--- config.mk ---
export PLATFORM = asap7
export DESIGN_NAME = run_detect_ctrl_flat
export DESIGN_NICKNAME = d
export VERILOG_FILES = /design/src/rtl/run_detect_if.sv /design/src/rtl/run_detect_ctrl.sv /design/src/flat_wrapper.sv
export SDC_FILE = /design/constraint.sdc
export NUM_CORES = 1
export LEC_CHECK = 0
export CAP_MARGIN = 15
export CORE_MARGIN = 0.75
export CORE_UTILIZATION = 49
export CORNER = WC
export DETAILED_ROUTE_END_ITERATION = 10
export DONT_BUFFER_PORTS = 1
export GPL_TIMING_DRIVEN = 0
export PLACE_DENSITY = 0.67
export RECOVER_POWER = 100
export SLEW_MARGIN = 30
export SYNTH_ARGS = -nofsm -noshare
export SYNTH_HDL_FRONTEND = slang
export SYNTH_SLANG_ARGS = --single-unit
--- constraint.sdc ---
# times in ps, capacitances in fF
create_clock -name clk -period 561 [get_ports clk]
set_input_delay 112.2 -clock clk [delete_from_list [all_inputs] [get_ports clk]]
set_output_delay 112.2 -clock clk [all_outputs]
set_load 0.5 [all_outputs]
--- src/rtl/run_detect_if.sv ---
// Serial bit stream in, detection events out (valid/ready).
// master: bit source and event consumer; slave: the detector.
interface run_detect_if;
    logic din_valid;
    logic din;
    logic det_valid;
    logic det_ready;
    logic det_kind;

    modport master (
        output din_valid,
        output din,
        output det_ready,
        input  det_valid,
        input  det_kind
    );

    modport slave (
        input  din_valid,
        input  din,
        input  det_ready,
        output det_valid,
        output det_kind
    );
endinterface

--- src/rtl/run_detect_ctrl.sv ---
// Run detector: flags every bit that extends a run of equal bits
// to length >= N, through a 1-deep valid/ready event buffer.
// Ports: clk, rst (sync, active high); cfg_we/cfg_len/cfg_mode
// (loaded only in IDLE); start/stop arm control; io carries
// din_valid/din in and det_valid/det_ready/det_kind out;
// det_count (saturating), busy, overflow (sticky drop flag).
module run_detect_ctrl (
    input  logic                clk,
    input  logic                rst,
    input  logic                cfg_we,
    input  logic [3:0]          cfg_len,
    input  logic [1:0]          cfg_mode,
    input  logic                start,
    input  logic                stop,
    run_detect_if.slave         io,
    output logic [7:0]          det_count,
    output logic                busy,
    output logic                overflow
);

    typedef enum logic [1:0] {
        IDLE  = 2'd0,
        CLEAR = 2'd1,
        RUN   = 2'd2
    } state_t;

    state_t     state;
    logic [3:0] n_q;
    logic [1:0] mode_q;
    logic [3:0] run_len;
    logic       last_bit;
    logic       det_valid_q;
    logic       det_kind_q;

    logic       sample;
    logic       same;
    logic [3:0] nxt_len;
    logic       permit;
    logic       hit;

    assign io.det_valid = det_valid_q;
    assign io.det_kind  = det_kind_q;

    always_comb begin
        sample  = (state == RUN) && io.din_valid;
        same    = (io.din == last_bit) && (run_len != 4'd0);
        nxt_len = 4'd1;
        if (same) begin
            nxt_len = (run_len == 4'd15) ? 4'd15 : run_len + 4'd1;
        end
        // mode 00: ones only, 01: zeros only, 1x: both
        permit = 1'b1;
        if (mode_q == 2'b00) begin
            permit = io.din;
        end else if (mode_q == 2'b01) begin
            permit = ~io.din;
        end
        hit = sample && permit && (nxt_len >= n_q);
    end

    always_ff @(posedge clk) begin
        if (rst) begin
            state       <= IDLE;
            busy        <= 1'b0;
            n_q         <= 4'd3;
            mode_q      <= 2'b10;
            run_len     <= 4'd0;
            last_bit    <= 1'b0;
            det_valid_q <= 1'b0;
            det_kind_q  <= 1'b0;
            det_count   <= 8'd0;
            overflow    <= 1'b0;
        end else begin
            // Output buffer runs in every state so a pending event
            // can still drain after stop.
            if (hit) begin
                if (!det_valid_q || io.det_ready) begin
                    det_valid_q <= 1'b1;
                    det_kind_q  <= io.din;
                end else begin
                    overflow <= 1'b1;
                end
                if (det_count != 8'hff) begin
                    det_count <= det_count + 8'd1;
                end
            end else if (io.det_ready) begin
                det_valid_q <= 1'b0;
            end

            if (sample) begin
                run_len  <= nxt_len;
                last_bit <= io.din;
            end

            unique case (state)
                IDLE: begin
                    if (cfg_we) begin
                        n_q    <= (cfg_len < 4'd2) ? 4'd2 : cfg_len;
                        mode_q <= cfg_mode;
                    end
                    if (start && !stop) begin
                        state <= CLEAR;
                        busy  <= 1'b1;
                    end
                end
                CLEAR: begin
                    run_len   <= 4'd0;
                    last_bit  <= 1'b0;
                    det_count <= 8'd0;
                    overflow  <= 1'b0;
                    state     <= RUN;
                    busy      <= 1'b1;
                end
                RUN: begin
                    if (stop) begin
                        state <= IDLE;
                        busy  <= 1'b0;
                    end
                end
                default: begin
                    state <= IDLE;
                    busy  <= 1'b0;
                end
            endcase
        end
    end

endmodule

--- src/flat_wrapper.sv ---
// flat-port wrapper written by rule: the top's interface ports become plain ports
module run_detect_ctrl_flat 
  (clk, rst, cfg_we, cfg_len, cfg_mode, start, stop, det_count, busy, overflow, io_din_valid, io_din, io_det_ready, io_det_valid, io_det_kind);
  run_detect_if io_i ();
  input  logic clk;
  input  logic rst;
  input  logic cfg_we;
  input  logic [3:0] cfg_len;
  input  logic [1:0] cfg_mode;
  input  logic start;
  input  logic stop;
  output logic [7:0] det_count;
  output logic busy;
  output logic overflow;
  input wire logic [$bits(io_i.din_valid)-1:0] io_din_valid;
  input wire logic [$bits(io_i.din)-1:0] io_din;
  input wire logic [$bits(io_i.det_ready)-1:0] io_det_ready;
  output wire logic [$bits(io_i.det_valid)-1:0] io_det_valid;
  output wire logic [$bits(io_i.det_kind)-1:0] io_det_kind;
  assign io_i.din_valid = io_din_valid;
  assign io_i.din = io_din;
  assign io_i.det_ready = io_det_ready;
  assign io_det_valid = io_i.det_valid;
  assign io_det_kind = io_i.det_kind;
  run_detect_ctrl u_core (.clk(clk), .rst(rst), .cfg_we(cfg_we), .cfg_len(cfg_len), .cfg_mode(cfg_mode), .start(start), .stop(stop), .io(io_i), .det_count(det_count), .busy(busy), .overflow(overflow));
endmodule
---- After elaboration in Yosys (flattened, before gate mapping) ----
Index checks and enable logic that the tools add are counted.
storage, ports and cells
  register bits ........................... 25
  input port bits ......................... 14
  output and inout port bits .............. 12
  word-level logic and storage cells ...... 58
cells by class
  add/sub/neg operators ................... 2
  magnitude comparators ................... 2
  equality and inequality tests ........... 9
  muxes and demuxes ....................... 14
  bitwise logic cells ..................... 2
  reduce and logical (&&, ||, !) cells .... 19
operators with widths
  kind                                                                    count
  4-bit two-way mux                                                       3
  2-bit AND reduction                                                     6
  8-bit by 1-bit adder with 8-bit output (second input constant)          1
  8-bit != test (second input constant)                                   1
  1-bit two-way mux                                                       7
  2-bit one-hot mux with 3 select lines                                   1
  1-bit logical AND                                                       5
  4-bit by 1-bit adder with 4-bit output (second input constant)          1
  2-bit by 1-bit equality test with 1-bit output (second input constant)  2
  4-bit equality test (second input constant)                             1
  4-bit greater-or-equal comparator                                       1
  2-bit zero test                                                         2
  4-bit by 2-bit < comparator with 1-bit output (second input constant)   1
  2-bit two-way mux                                                       2
  2-bit != test (second input constant)                                   2
  4-bit nonzero test                                                      1
  1-bit one-hot mux with 3 select lines                                   1
  2-bit equality test (second input constant)                             1
  1-bit zero test                                                         2
  2-bit by 1-bit != test with 1-bit output (second input constant)        1
  1-bit NOT                                                               2
  2-bit nonzero test                                                      1
  2-bit OR reduction                                                      1
  1-bit equality test                                                     1
  1-bit logical OR                                                        1

---- Depth between registers and ports, before layout ----
Gate-level depths: netlist of the first run.
  depth in word-level cells ............... 7
  mapped depth ............................ 8

---- Worst setup path after synthesis of the first run ----
No wires, ideal clock.
  path kind ............................... in2reg
  start ................................... in io_din
  end ..................................... reg u_core.det_kind_q, in the netlist u_core.io.det_kind
  arrival time ............................ 443.9 ps
  required time ........................... 531.8 ps
  path slack .............................. 87.9 ps
  stages on the path ...................... 8
  buffers on the path ..................... 1
  cell sequence ........................... XOR2x1 -> OA211x2 -> AO21x1 -> OA21x2 -> NAND2x2 -> BUFx12f -> OR3x1 -> AND3x2
on the way
  cells in the longest elaborated chain, start to end .. 6
  elaborated cells on any way between the ends .. 10
  those cells by class .................... order compare: 1; eq/ne: 1; mux: 3; bitwise: 1; reduce/logical: 4
ends and longest elaborated chain
  element                                                                        line                                          source
  from (decl)                                                                    flat_wrapper.sv:16                            input wire logic [$bits(io_i.din)-1:0] io_din;
  1-bit equality test / 1-bit NOT (equally long branches)                        run_detect_ctrl.sv:46, run_detect_ctrl.sv:56
  1-bit logical AND / 1-bit two-way mux (equally long branches)                  run_detect_ctrl.sv:46, run_detect_ctrl.sv:55
  4-bit two-way mux / 1-bit two-way mux (equally long branches)                  run_detect_ctrl.sv:48, run_detect_ctrl.sv:53
  4-bit greater-or-equal comparator / 1-bit logical AND (equally long branches)  run_detect_ctrl.sv:58                         hit = sample && permit && (nxt_len >= n_q);
  1-bit logical AND                                                              run_detect_ctrl.sv:58
  2-bit AND reduction (no line)                                                  --
  to (signal assigned)                                                           run_detect_ctrl.sv:79                         det_kind_q <= io.din;
  to (decl)                                                                      run_detect_ctrl.sv:33                         logic det_kind_q;
Parallel ways exist; a longest one is shown, timed or not.
A chain may end at the register's enable or synchronous reset.

---- Final worst setup path of the first run ----
  start ................................... reg u_core.last_bit
  end ..................................... reg u_core.det_count[1]
on the way
  cells in the longest elaborated chain, start to end .. 6
ends and longest elaborated chain
  element                            line                   source
  from (decl)                        run_detect_ctrl.sv:31  logic last_bit;
  from (signal assigned)             run_detect_ctrl.sv:92  last_bit <= io.din;
  1-bit equality test                run_detect_ctrl.sv:46  same = (io.din == last_bit) && (run_len != 4'd0);
  1-bit logical AND                  run_detect_ctrl.sv:46
  4-bit two-way mux                  run_detect_ctrl.sv:48  if (same) begin
  4-bit greater-or-equal comparator  run_detect_ctrl.sv:58
  1-bit logical AND                  run_detect_ctrl.sv:58
  2-bit AND reduction (no line)      --
  to (signal assigned)               run_detect_ctrl.sv:84  det_count <= det_count + 8'd1;
  to (decl)                          run_detect_ctrl.sv:16  output logic [7:0] det_count,
No other way between the ends.

==> results of run 1 <==
state kept, by name, summed over array words and instances (netlist names):
signal               flops
u_core.run_len           4
u_core.n_q               4
u_core.det_count         8
u_core.overflow          1
u_core.busy              1
u_core.io.det_valid      1
u_core.io.det_kind       1
u_core.mode_q            2
u_core.last_bit          1
u_core.state             2
logic make-up after synthesis:
logic type             after synthesis
buffers and inverters               38
XOR/XNOR                             3
flip-flops                          25
AO/OA/AOI/OAI                       42
AND/OR/NAND/NOR                     49
worst max path at each step:
| stage | endpoint | slack, ps | start |
|---|---|---|---|
| finish | u_core.det_count[1] | 54 | u_core.last_bit |
| CTS | u_core.det_count[1] | 55 | u_core.last_bit |
| global route | u_core.det_count[1] | 36 | u_core.last_bit |
| detailed placement | u_core.io.det_kind | 66 | io_din |
| global placement | u_core.io.det_kind | 69 | io_din |
| floorplan | u_core.io.det_kind | 88 | io_din |
cell usage after synthesis:
master and number:
DFFHQNx1 25, INVx1 24, OR3x1 13, AO21x1 12, OA211x2 12, BUFx2 10, NAND2x1 9, OAI21x1 8
AND3x1 6, AND2x2 4, NOR2x1 4, OA21x2 4, OR2x2 4, AOI21x1 3, BUFx3 3, NOR3x1 3
AND3x2 2, AND5x1 1, AO221x1 1, AO222x2 1, AO22x1 1, BUFx12f 1, NAND2x2 1, OR4x1 1
OR5x1 1, XNOR2x1 1, XOR2x1 1, XOR2x2 1
routing by layer:
metal / global-route usage [%] / wire [um] / vias up
M7: 0 / 0 / -
M5: 2.161 / 11 / 0
M1: - / - / 529
M3: 13.67 / 144 / 74
M4: 3.392 / 28 / 14
M6: 0 / 0 / 0
M2: 14.70 / 124 / 693
critical path, cell delays in order, from the launching register on:
cell	delay [ps]
DFFHQNx1	118
XOR2x1	60
OA211x2	73
AO21x1	36
OA21x2	42
NAND2x2	46
BUFx12f	44
OA211x2	39
BUFx2	26
power groups by stage:
stage / clock (mW) / combinational [mW] / sequential, mW
5_1_grt: 0.0330 / 0.00756 / 0.0440
2_1_floorplan: 0 / 0.00652 / 0.0454
3_3_place_gp: 0 / 0.00703 / 0.0456
4_1_cts: 0.0319 / 0.00713 / 0.0439
6_report: 0.0317 / 0.00708 / 0.0439
3_5_place_dp: 0 / 0.00711 / 0.0456
layout make-up:
cell class	count	share of cell area, %
Buffer	14	5.677
Inverter	24	4.925
Clock buffer	4	3.078
Sequential cell	25	34.20
Tap cell	46	6.293
Multi-Input combinational cell	94	45.83
through the flow:
stage / hold WS [ps] / total power [mW] / area (um2)
after floorplan: 96.33 / 0.05197 / 19.36
after global placement: 99.45 / 0.05260 / 20.70
after detailed placement: 101.1 / 0.05268 / 20.70
after CTS: 5.393 / 0.08295 / 21.36
after global routing: 2.015 / 0.08456 / 21.32
final: 7.504 / 0.08261 / 21.32
==> impl_metrics.toml, run 1 <==
[cts]
cts_setup_buffers = 0
postCtsResizedCells = 0
clk_pin_slew_ps = 72
clkSinkCount = 25
cts_max_level = 1
cts_tree = "built"
clk_latency_ps = 77
ctsHoldBuffers = 0
clk_path_buf_depth = 2
cts_buffers = 3
clockRootBuffer = "BUFx2"

[yosys]
syn_area_um2 = 19.36
synth_comb_area_leader = "simple AND/OR/NAND/NOR gates"
syn_area_per_cell_um2 = 0.1233
yosysTopAreaCell = "DFFHQNx1"
yosysSeqAreaShare_pct = 37.65
synth.area.top_cells = "DFFHQNx1, OA211x2, OR3x1"
synth_compound_area_share_pct = 23.72
yosysWarningCount = 1
synthCells = 157
yosys.area_share.simple_pct = 24.10
synthAdderAreaFrac_pct = 0
synth_top_area_share_pct = 37.65
synth_xor_area_share_pct = 2.636
synth_fp_nets = 171
ys_seq_elements = 25
synth_cell_type_count = 28

[worst_hold_path]
holdPathStages = 1
hp-start = "rst"
min_to = "u_core.io.det_valid"
hold_class = "in -> reg"

[drt]
num_vias = 1310
drt_pre_antenna_iters = 3
drt-vias-per-instance = 6.329
ant_nets = 0
routed_wl_um = 309
remaining_drc_errors = 0
dr.first_iter.drc_count = 44
drt-wirelength-per-cell_um = 1.493

[finish]
area_growth_pct = 10.09
final_cell_mix = "DFFHQNx1, INVx1, BUFx2"
nNetsFinal = 176
nFillCells = 217
layout_commonest_cell = "DFFHQNx1"
multiInputGateArea_um2 = 9.769
ff_latch_area_um2 = 7.290
fin_cells = 207
fin_util_pct = 54.80
n_antenna_cell = 0
drive_gt1_share_pct = 29.19

[sta]
finalSetupViolations = 0
worst_pin_slew_ps = 85.08
rsz0062_at_grt = "no"
tns_ps = 0
fin_ws_ps = 54.45
clock_skew_ps = 8.525
min_period_ps = 506.5
period_share_pct = 90.29
fmax_mhz = 1974
final_max_slew_viol_count = 0
maxSlewHeadroom_pct = 73.41
hold_violations = 0

[place]
place_ws_ps = 65.84
dp.cells = 203
port_buffers = 0
gp_congestion = 0.5183
dp_hpwl_um = 244.9

[status]
run_status = "finished, final reports clean"

[global_routing]
grt_pass1_wl_um = 531
grt_overflow = 0
track_usage_pct = 6.937
grt_max_degree = 16
grt_pass1_vias = 1238

[setup_path]
r2r_end = "u_core.det_count[1]"
crit_arrival_ps = 564
regToRegSetupSlack_ps = 54
rr_worst_depth = 8
cp_data_required_time_ps = 618
r2r-start = "u_core.last_bit"
critPathKind = "reg -> reg"
crit_fanout = 10
start_kind = "flip-flop"
cp-end-kind = "flip-flop"

[die]
dieArea_um2 = 60.62
die_x_um = 7.786
start_util_pct = 49.78
rows = 23
coreArea_um2 = 38.90
die-height_um = 7.786
ios = 26

[pwr]
peakVddDrop_mv = 1.381
pwr_density_cell_nw_per_um2 = 3876
p_seq_share_pct = 53.1
p_int_mw = 0.06476
p_leak_nw = 271.5
p_switching_mw = 0.01758
sw_frac_of_total_pct = 21.28
power_frac_clock_pct = 38.3
p_comb_share_pct = 8.6

[run]
max-cap-violations = 0
Power figures use the tool's default switching activity.
==> run 2: changes to the inputs <==
--- a/config.mk
+++ b/config.mk
@@ -6,6 +6,7 @@
 export NUM_CORES = 1
 export LEC_CHECK = 0
 export CAP_MARGIN = 15
+export CORE_ASPECT_RATIO = 2
 export CORE_MARGIN = 0.75
 export CORE_UTILIZATION = 49
 export CORNER = WC
==> run 2 against run 1 <==
Clock power is 43% lower. Core utilization increased by 1.3 points. Sequential power about the same. Hold slack improved by 5.2 ps. Via count fell by 1.8%. Critical path depth unchanged. Combinational power rose by 2%. Setup slack gained 2.7 ps. Final cell count increased by 8.7%. Highest routed layer unchanged.
==> impl_metrics.toml, run 2 (synthesized netlist as in run 1, its figures left out) <==
[status]
run_status = "finished, final reports clean"

[cts]
clockRootBuffer = "BUFx2"
clk_path_buf_depth = 2
cts_tree = "built"
clkSinkCount = 25
clk_pin_slew_ps = 64
cts_setup_buffers = 0
postCtsResizedCells = 0
cts_buffers = 3
ctsHoldBuffers = 0
clk_latency_ps = 74
cts_max_level = 1

[pwr]
p_seq_share_pct = 63.5
power_frac_clock_pct = 26.1
p_leak_nw = 262.5
pwr_density_cell_nw_per_um2 = 3217
sw_frac_of_total_pct = 24.25
peakVddDrop_mv = 1.015
p_int_mw = 0.05207
p_comb_share_pct = 10.4
p_switching_mw = 0.01675

[sta]
rsz0062_at_grt = "no"
min_period_ps = 503.8
tns_ps = 0
finalSetupViolations = 0
hold_violations = 0
maxSlewHeadroom_pct = 72.73
period_share_pct = 89.81
final_max_slew_viol_count = 0
worst_pin_slew_ps = 87.25
fmax_mhz = 1985
clock_skew_ps = 7.646

[setup_path]
worstSetupEndpoint = "u_core.det_count[0]"
cp_data_required_time_ps = 618
rr_worst_depth = 8
critPathLaunch = "u_core.last_bit"
critPathKind = "reg -> reg"
crit_arrival_ps = 561
crit_fanout = 10
r2r-start = "u_core.last_bit"
r2r_end = "u_core.det_count[0]"
cp-end-kind = "flip-flop"
regToRegSetupSlack_ps = 57
start_kind = "flip-flop"

[global_routing]
track_usage_pct = 6.837
grt_overflow = 0
grt_pass1_wl_um = 541
grt_max_degree = 14
grt_pass1_vias = 1326

[finish]
nFillCells = 241
n_antenna_cell = 0
stdcell_area_um2 = 21.48
area_growth_pct = 10.92
regMostFlops = "u_core.det_count"
drive_gt1_share_pct = 29.19
largest_reg_flops = 8
reg_top3 = "u_core.det_count: 8 flops, u_core.n_q: 4 flops, u_core.run_len: 4 flops"
final_cell_mix = "DFFHQNx1, INVx1, BUFx2"
layout_commonest_cell = "DFFHQNx1"
nNetsFinal = 176

[die]
start_util_pct = 50.61
die_x_um = 5.944
coreArea_um2 = 38.26
ios = 26
rows = 32
dieArea_um2 = 61.75
die-height_um = 10.39

[place]
port_buffers = 0
gp_congestion = 0.5253
placed_area_um2 = 21.23
dp_hpwl_um = 268.4

[drt]
drt-wirelength-per-cell_um = 1.471
routed_wl_um = 331
drt-vias-per-instance = 5.716
num_vias = 1286
dr.first_iter.drc_count = 21
ant_nets = 0
drt_pre_antenna_iters = 3
remaining_drc_errors = 0

[worst_hold_path]
hold_class = "in -> reg"

[run]
max-cap-violations = 0
run 2: cell types whose count changed in the layout (fill, tap and decap cells not counted):
cell    previous run  this run
BUFx2             16        17
BUFx24             1         0
run 2: worst min path at each step:
stage                             startpoint             endpoint  slack, ps  cells after the start
after global routing                     rst  u_core.io.det_valid          7                      1
after floorplan           u_core.io.det_kind   u_core.io.det_kind         96                      2
after detailed placement  u_core.io.det_kind   u_core.io.det_kind        101                      2
after CTS                                rst  u_core.io.det_valid         12                      1
after global placement    u_core.io.det_kind   u_core.io.det_kind         99                      2
final                                    rst  u_core.io.det_valid         13                      1
run 2: critical path, stage by stage (launching register included):
cell	delay, ps
DFFHQNx1	116
XOR2x1	60
OA211x2	74
AO21x1	36
OA21x2	42
NAND2x2	46
BUFx12f	44
OA211x2	40
BUFx2	26
run 2: power groups by stage:
stage               Sequential, mW  Combinational [mW]  Clock [mW]
detailed placement          0.0456             0.00722           0
finish                      0.0438             0.00721      0.0180
global route                0.0440             0.00758      0.0194
global placement            0.0455             0.00709           0
floorplan                   0.0454             0.00652           0
CTS                         0.0438             0.00723      0.0180
run 2: cell type report:
cell class | count | area (um2) | share of cell area [%]
multi-input cells | 94 | 9.769 | 45.49
flip-flops and latches | 25 | 7.290 | 33.94
well taps | 64 | 1.866 | 8.690
plain buffers | 14 | 1.210 | 5.635
inverters | 24 | 1.050 | 4.888
clock buffers | 4 | 0.2916 | 1.358
run 2: routing by layer:
metal  global-route usage [%]  wire, um  vias to the layer above  part of all wire [%]
M7                          0         0                        -                     0
M6                          0         0                        0                     0
M5                      2.452        11                        0                   3.3
M4                      1.976        20                       11                   6.0
M3                      16.74       190                       51                    57
M2                      11.22       109                      696                    33
M1                          -         -                      528                     -
run 2: stage by stage:
| step | utilization, % | hold slack (ps) | worst slack (ps) | instances | power [mW] |
|---|---|---|---|---|---|
| floorplan | - | 96.33 | 87.87 | 157 | 0.05197 |
| global placement | 55.49 | 99.31 | 66.34 | 221 | 0.05264 |
| detailed placement | 55.49 | 100.9 | 64.27 | 221 | 0.05279 |
| CTS | 56.25 | 12.46 | 58.90 | 225 | 0.06905 |
| global route | 56.14 | 7.269 | 42.56 | 225 | 0.07092 |
| finish | 56.14 | 12.68 | 57.16 | 225 | 0.06908 |
==> run 3: changes to the inputs <==
--- a/config.mk
+++ b/config.mk
@@ -13,7 +13,7 @@
 export DETAILED_ROUTE_END_ITERATION = 10
 export DONT_BUFFER_PORTS = 1
 export GPL_TIMING_DRIVEN = 0
-export PLACE_DENSITY = 0.67
+export PLACE_DENSITY = 0.66
 export RECOVER_POWER = 100
 export SLEW_MARGIN = 30
 export SYNTH_ARGS = -nofsm -noshare
==> run 3 against run 2 <==
Register-to-register slack about the same. Sequential power hardly changed. Largest power group unchanged. Sequential share of layout area did not move. Hold slack better by 2.0 ps. Combinational power about the same. Die area did not move. Highest routed layer unchanged.
==> impl_metrics.toml, run 3 (synthesized netlist as in run 1, its figures left out) <==
[finish]
layout_commonest_cell = "DFFHQNx1"
nNetsFinal = 176
stdcell_area_um2 = 21.48
final_cell_mix = "DFFHQNx1, INVx1, BUFx2"
regMostFlops = "u_core.det_count"
area_growth_pct = 10.92
reg_top3 = "u_core.det_count: 8 flops, u_core.n_q: 4 flops, u_core.run_len: 4 flops"
n_antenna_cell = 0
largest_reg_flops = 8
drive_gt1_share_pct = 29.19

[sta]
maxSlewHeadroom_pct = 71.92
rsz0062_at_grt = "no"
whs_ps = 14.70
period_share_pct = 89.98
hold_violations = 0
tns_ps = 0
min_period_ps = 504.8
clock_skew_ps = 7.201
worst_pin_slew_ps = 89.85
fmax_mhz = 1981
finalSetupViolations = 0
final_max_slew_viol_count = 0

[die]
coreArea_um2 = 38.26
die-height_um = 10.39
rows = 32
ios = 26
start_util_pct = 50.61
die_x_um = 5.944
dieArea_um2 = 61.75

[drt]
ant_nets = 0
wl_m3_um = 184
drt-vias-per-instance = 5.644
drt_pre_antenna_iters = 2
routed_wl_um = 321
num_vias = 1270
drt-wirelength-per-cell_um = 1.427
m4WireLength_um = 20
drt-m2-wl_um = 108
dr.first_iter.drc_count = 12
remaining_drc_errors = 0

[pwr]
p_leak_nw = 262.5
pwr_density_cell_nw_per_um2 = 3185
peakVddDrop_mv = 1.186

[setup_path]
r2r-start = "u_core.last_bit"
rr_worst_depth = 8
cp_data_required_time_ps = 615
regToRegSetupSlack_ps = 56
worstSetupEndpoint = "u_core.det_count[0]"
critPathKind = "reg -> reg"
cp-end-kind = "flip-flop"
cp_common_cell = "OA211x2"
crit_arrival_ps = 558
crit_path_cell_trace = "XOR2x1, OA211x2, AO21x1, OA21x2, NAND2x2, BUFx12f, OA211x2, BUFx2"
critPathLaunch = "u_core.last_bit"
crit_fanout = 10
r2r_end = "u_core.det_count[0]"
crit_slowest_cell = "DFFHQNx1"
start_kind = "flip-flop"
slowest_delay_ps = 116

[place]
dp_hpwl_um = 265.1
port_buffers = 0
placed_area_um2 = 21.23
gp_congestion = 0.5259

[cts]
ctsHoldBuffers = 0
clockRootBuffer = "BUFx2"
cts_buffers = 3
cts_max_level = 1
clkSinkCount = 25
cts_setup_buffers = 0
clk_path_buf_depth = 2
clk_pin_slew_ps = 62
cts_tree = "built"
clk_latency_ps = 72
postCtsResizedCells = 0

[status]
run_status = "finished, final reports clean"

[global_routing]
grt_pass1_vias = 1283
grt_pass1_wl_um = 540
grt_max_degree = 14
grt_overflow = 0
track_usage_pct = 6.800

[run]
max-cap-violations = 0

[worst_hold_path]
hold_class = "in -> reg"
==> run 3: cell counts in the layout (fill, tap and decap cells not counted) <==
Identical to the previous run, type by type.
==> run 3: cell type report <==
cell class / instances / area, um2
plain buffers: 14 / 1.210
clock buffers: 4 / 0.2916
fillers: 217 / 16.78
inverters: 24 / 1.050
multi-input cells: 94 / 9.769
flip-flops and latches: 25 / 7.290
well taps: 64 / 1.866
==> run 3: worst max-delay path, delay by kind of cell (launching register included) <==
| kind | cells | cell delay [ps] |
|---|---|---|
| buffers and inverters | 2 | 70 |
| AO/OA/AOI/OAI | 4 | 193 |
| XOR/XNOR | 1 | 61 |
| flip-flops | 1 | 116 |
| AND/OR/NAND/NOR | 1 | 46 |
==> run 3: through the flow <==
step | total power [mW] | util [%] | setup WS, ps | std cells
after floorplan | 0.05197 | - | 87.87 | 157
after global placement | 0.05264 | 55.49 | 66.30 | 221
after detailed placement | 0.05275 | 55.49 | 63.32 | 221
after CTS | 0.06900 | 56.25 | 56.32 | 225
after global routing | 0.07074 | 56.14 | 41.20 | 225
final | 0.06841 | 56.14 | 56.20 | 225
==> run 3: where the power goes <==
part           total [mW]  internal (mW)  switching [mW]  leakage, nW
Combinational     0.00720        0.00365         0.00336          192
Clock              0.0174        0.00568          0.0117         3.77
Sequential         0.0438         0.0427         0.00104         66.7
==> run 3: layer usage <==
metal,up-vias,GRT usage (%),share of wire (%)
M5,0,1.975,2.5
M2,675,11.92,34
M4,9,1.976,6.2
M3,58,16.39,57
M7,-,0,0
M1,528,-,-
M6,0,0,0
==> run 3: worst min path at each step <==
stage,startpoint,to,slack [ps],cells after the start
2_1_floorplan,u_core.io.det_kind,u_core.io.det_kind,96,2
3_3_place_gp,u_core.io.det_kind,u_core.io.det_kind,100,2
3_5_place_dp,u_core.io.det_kind,u_core.io.det_kind,101,2
4_1_cts,rst,u_core.io.det_valid,12,1
5_1_grt,rst,u_core.io.det_valid,8,1
6_report,rst,u_core.io.det_valid,15,1
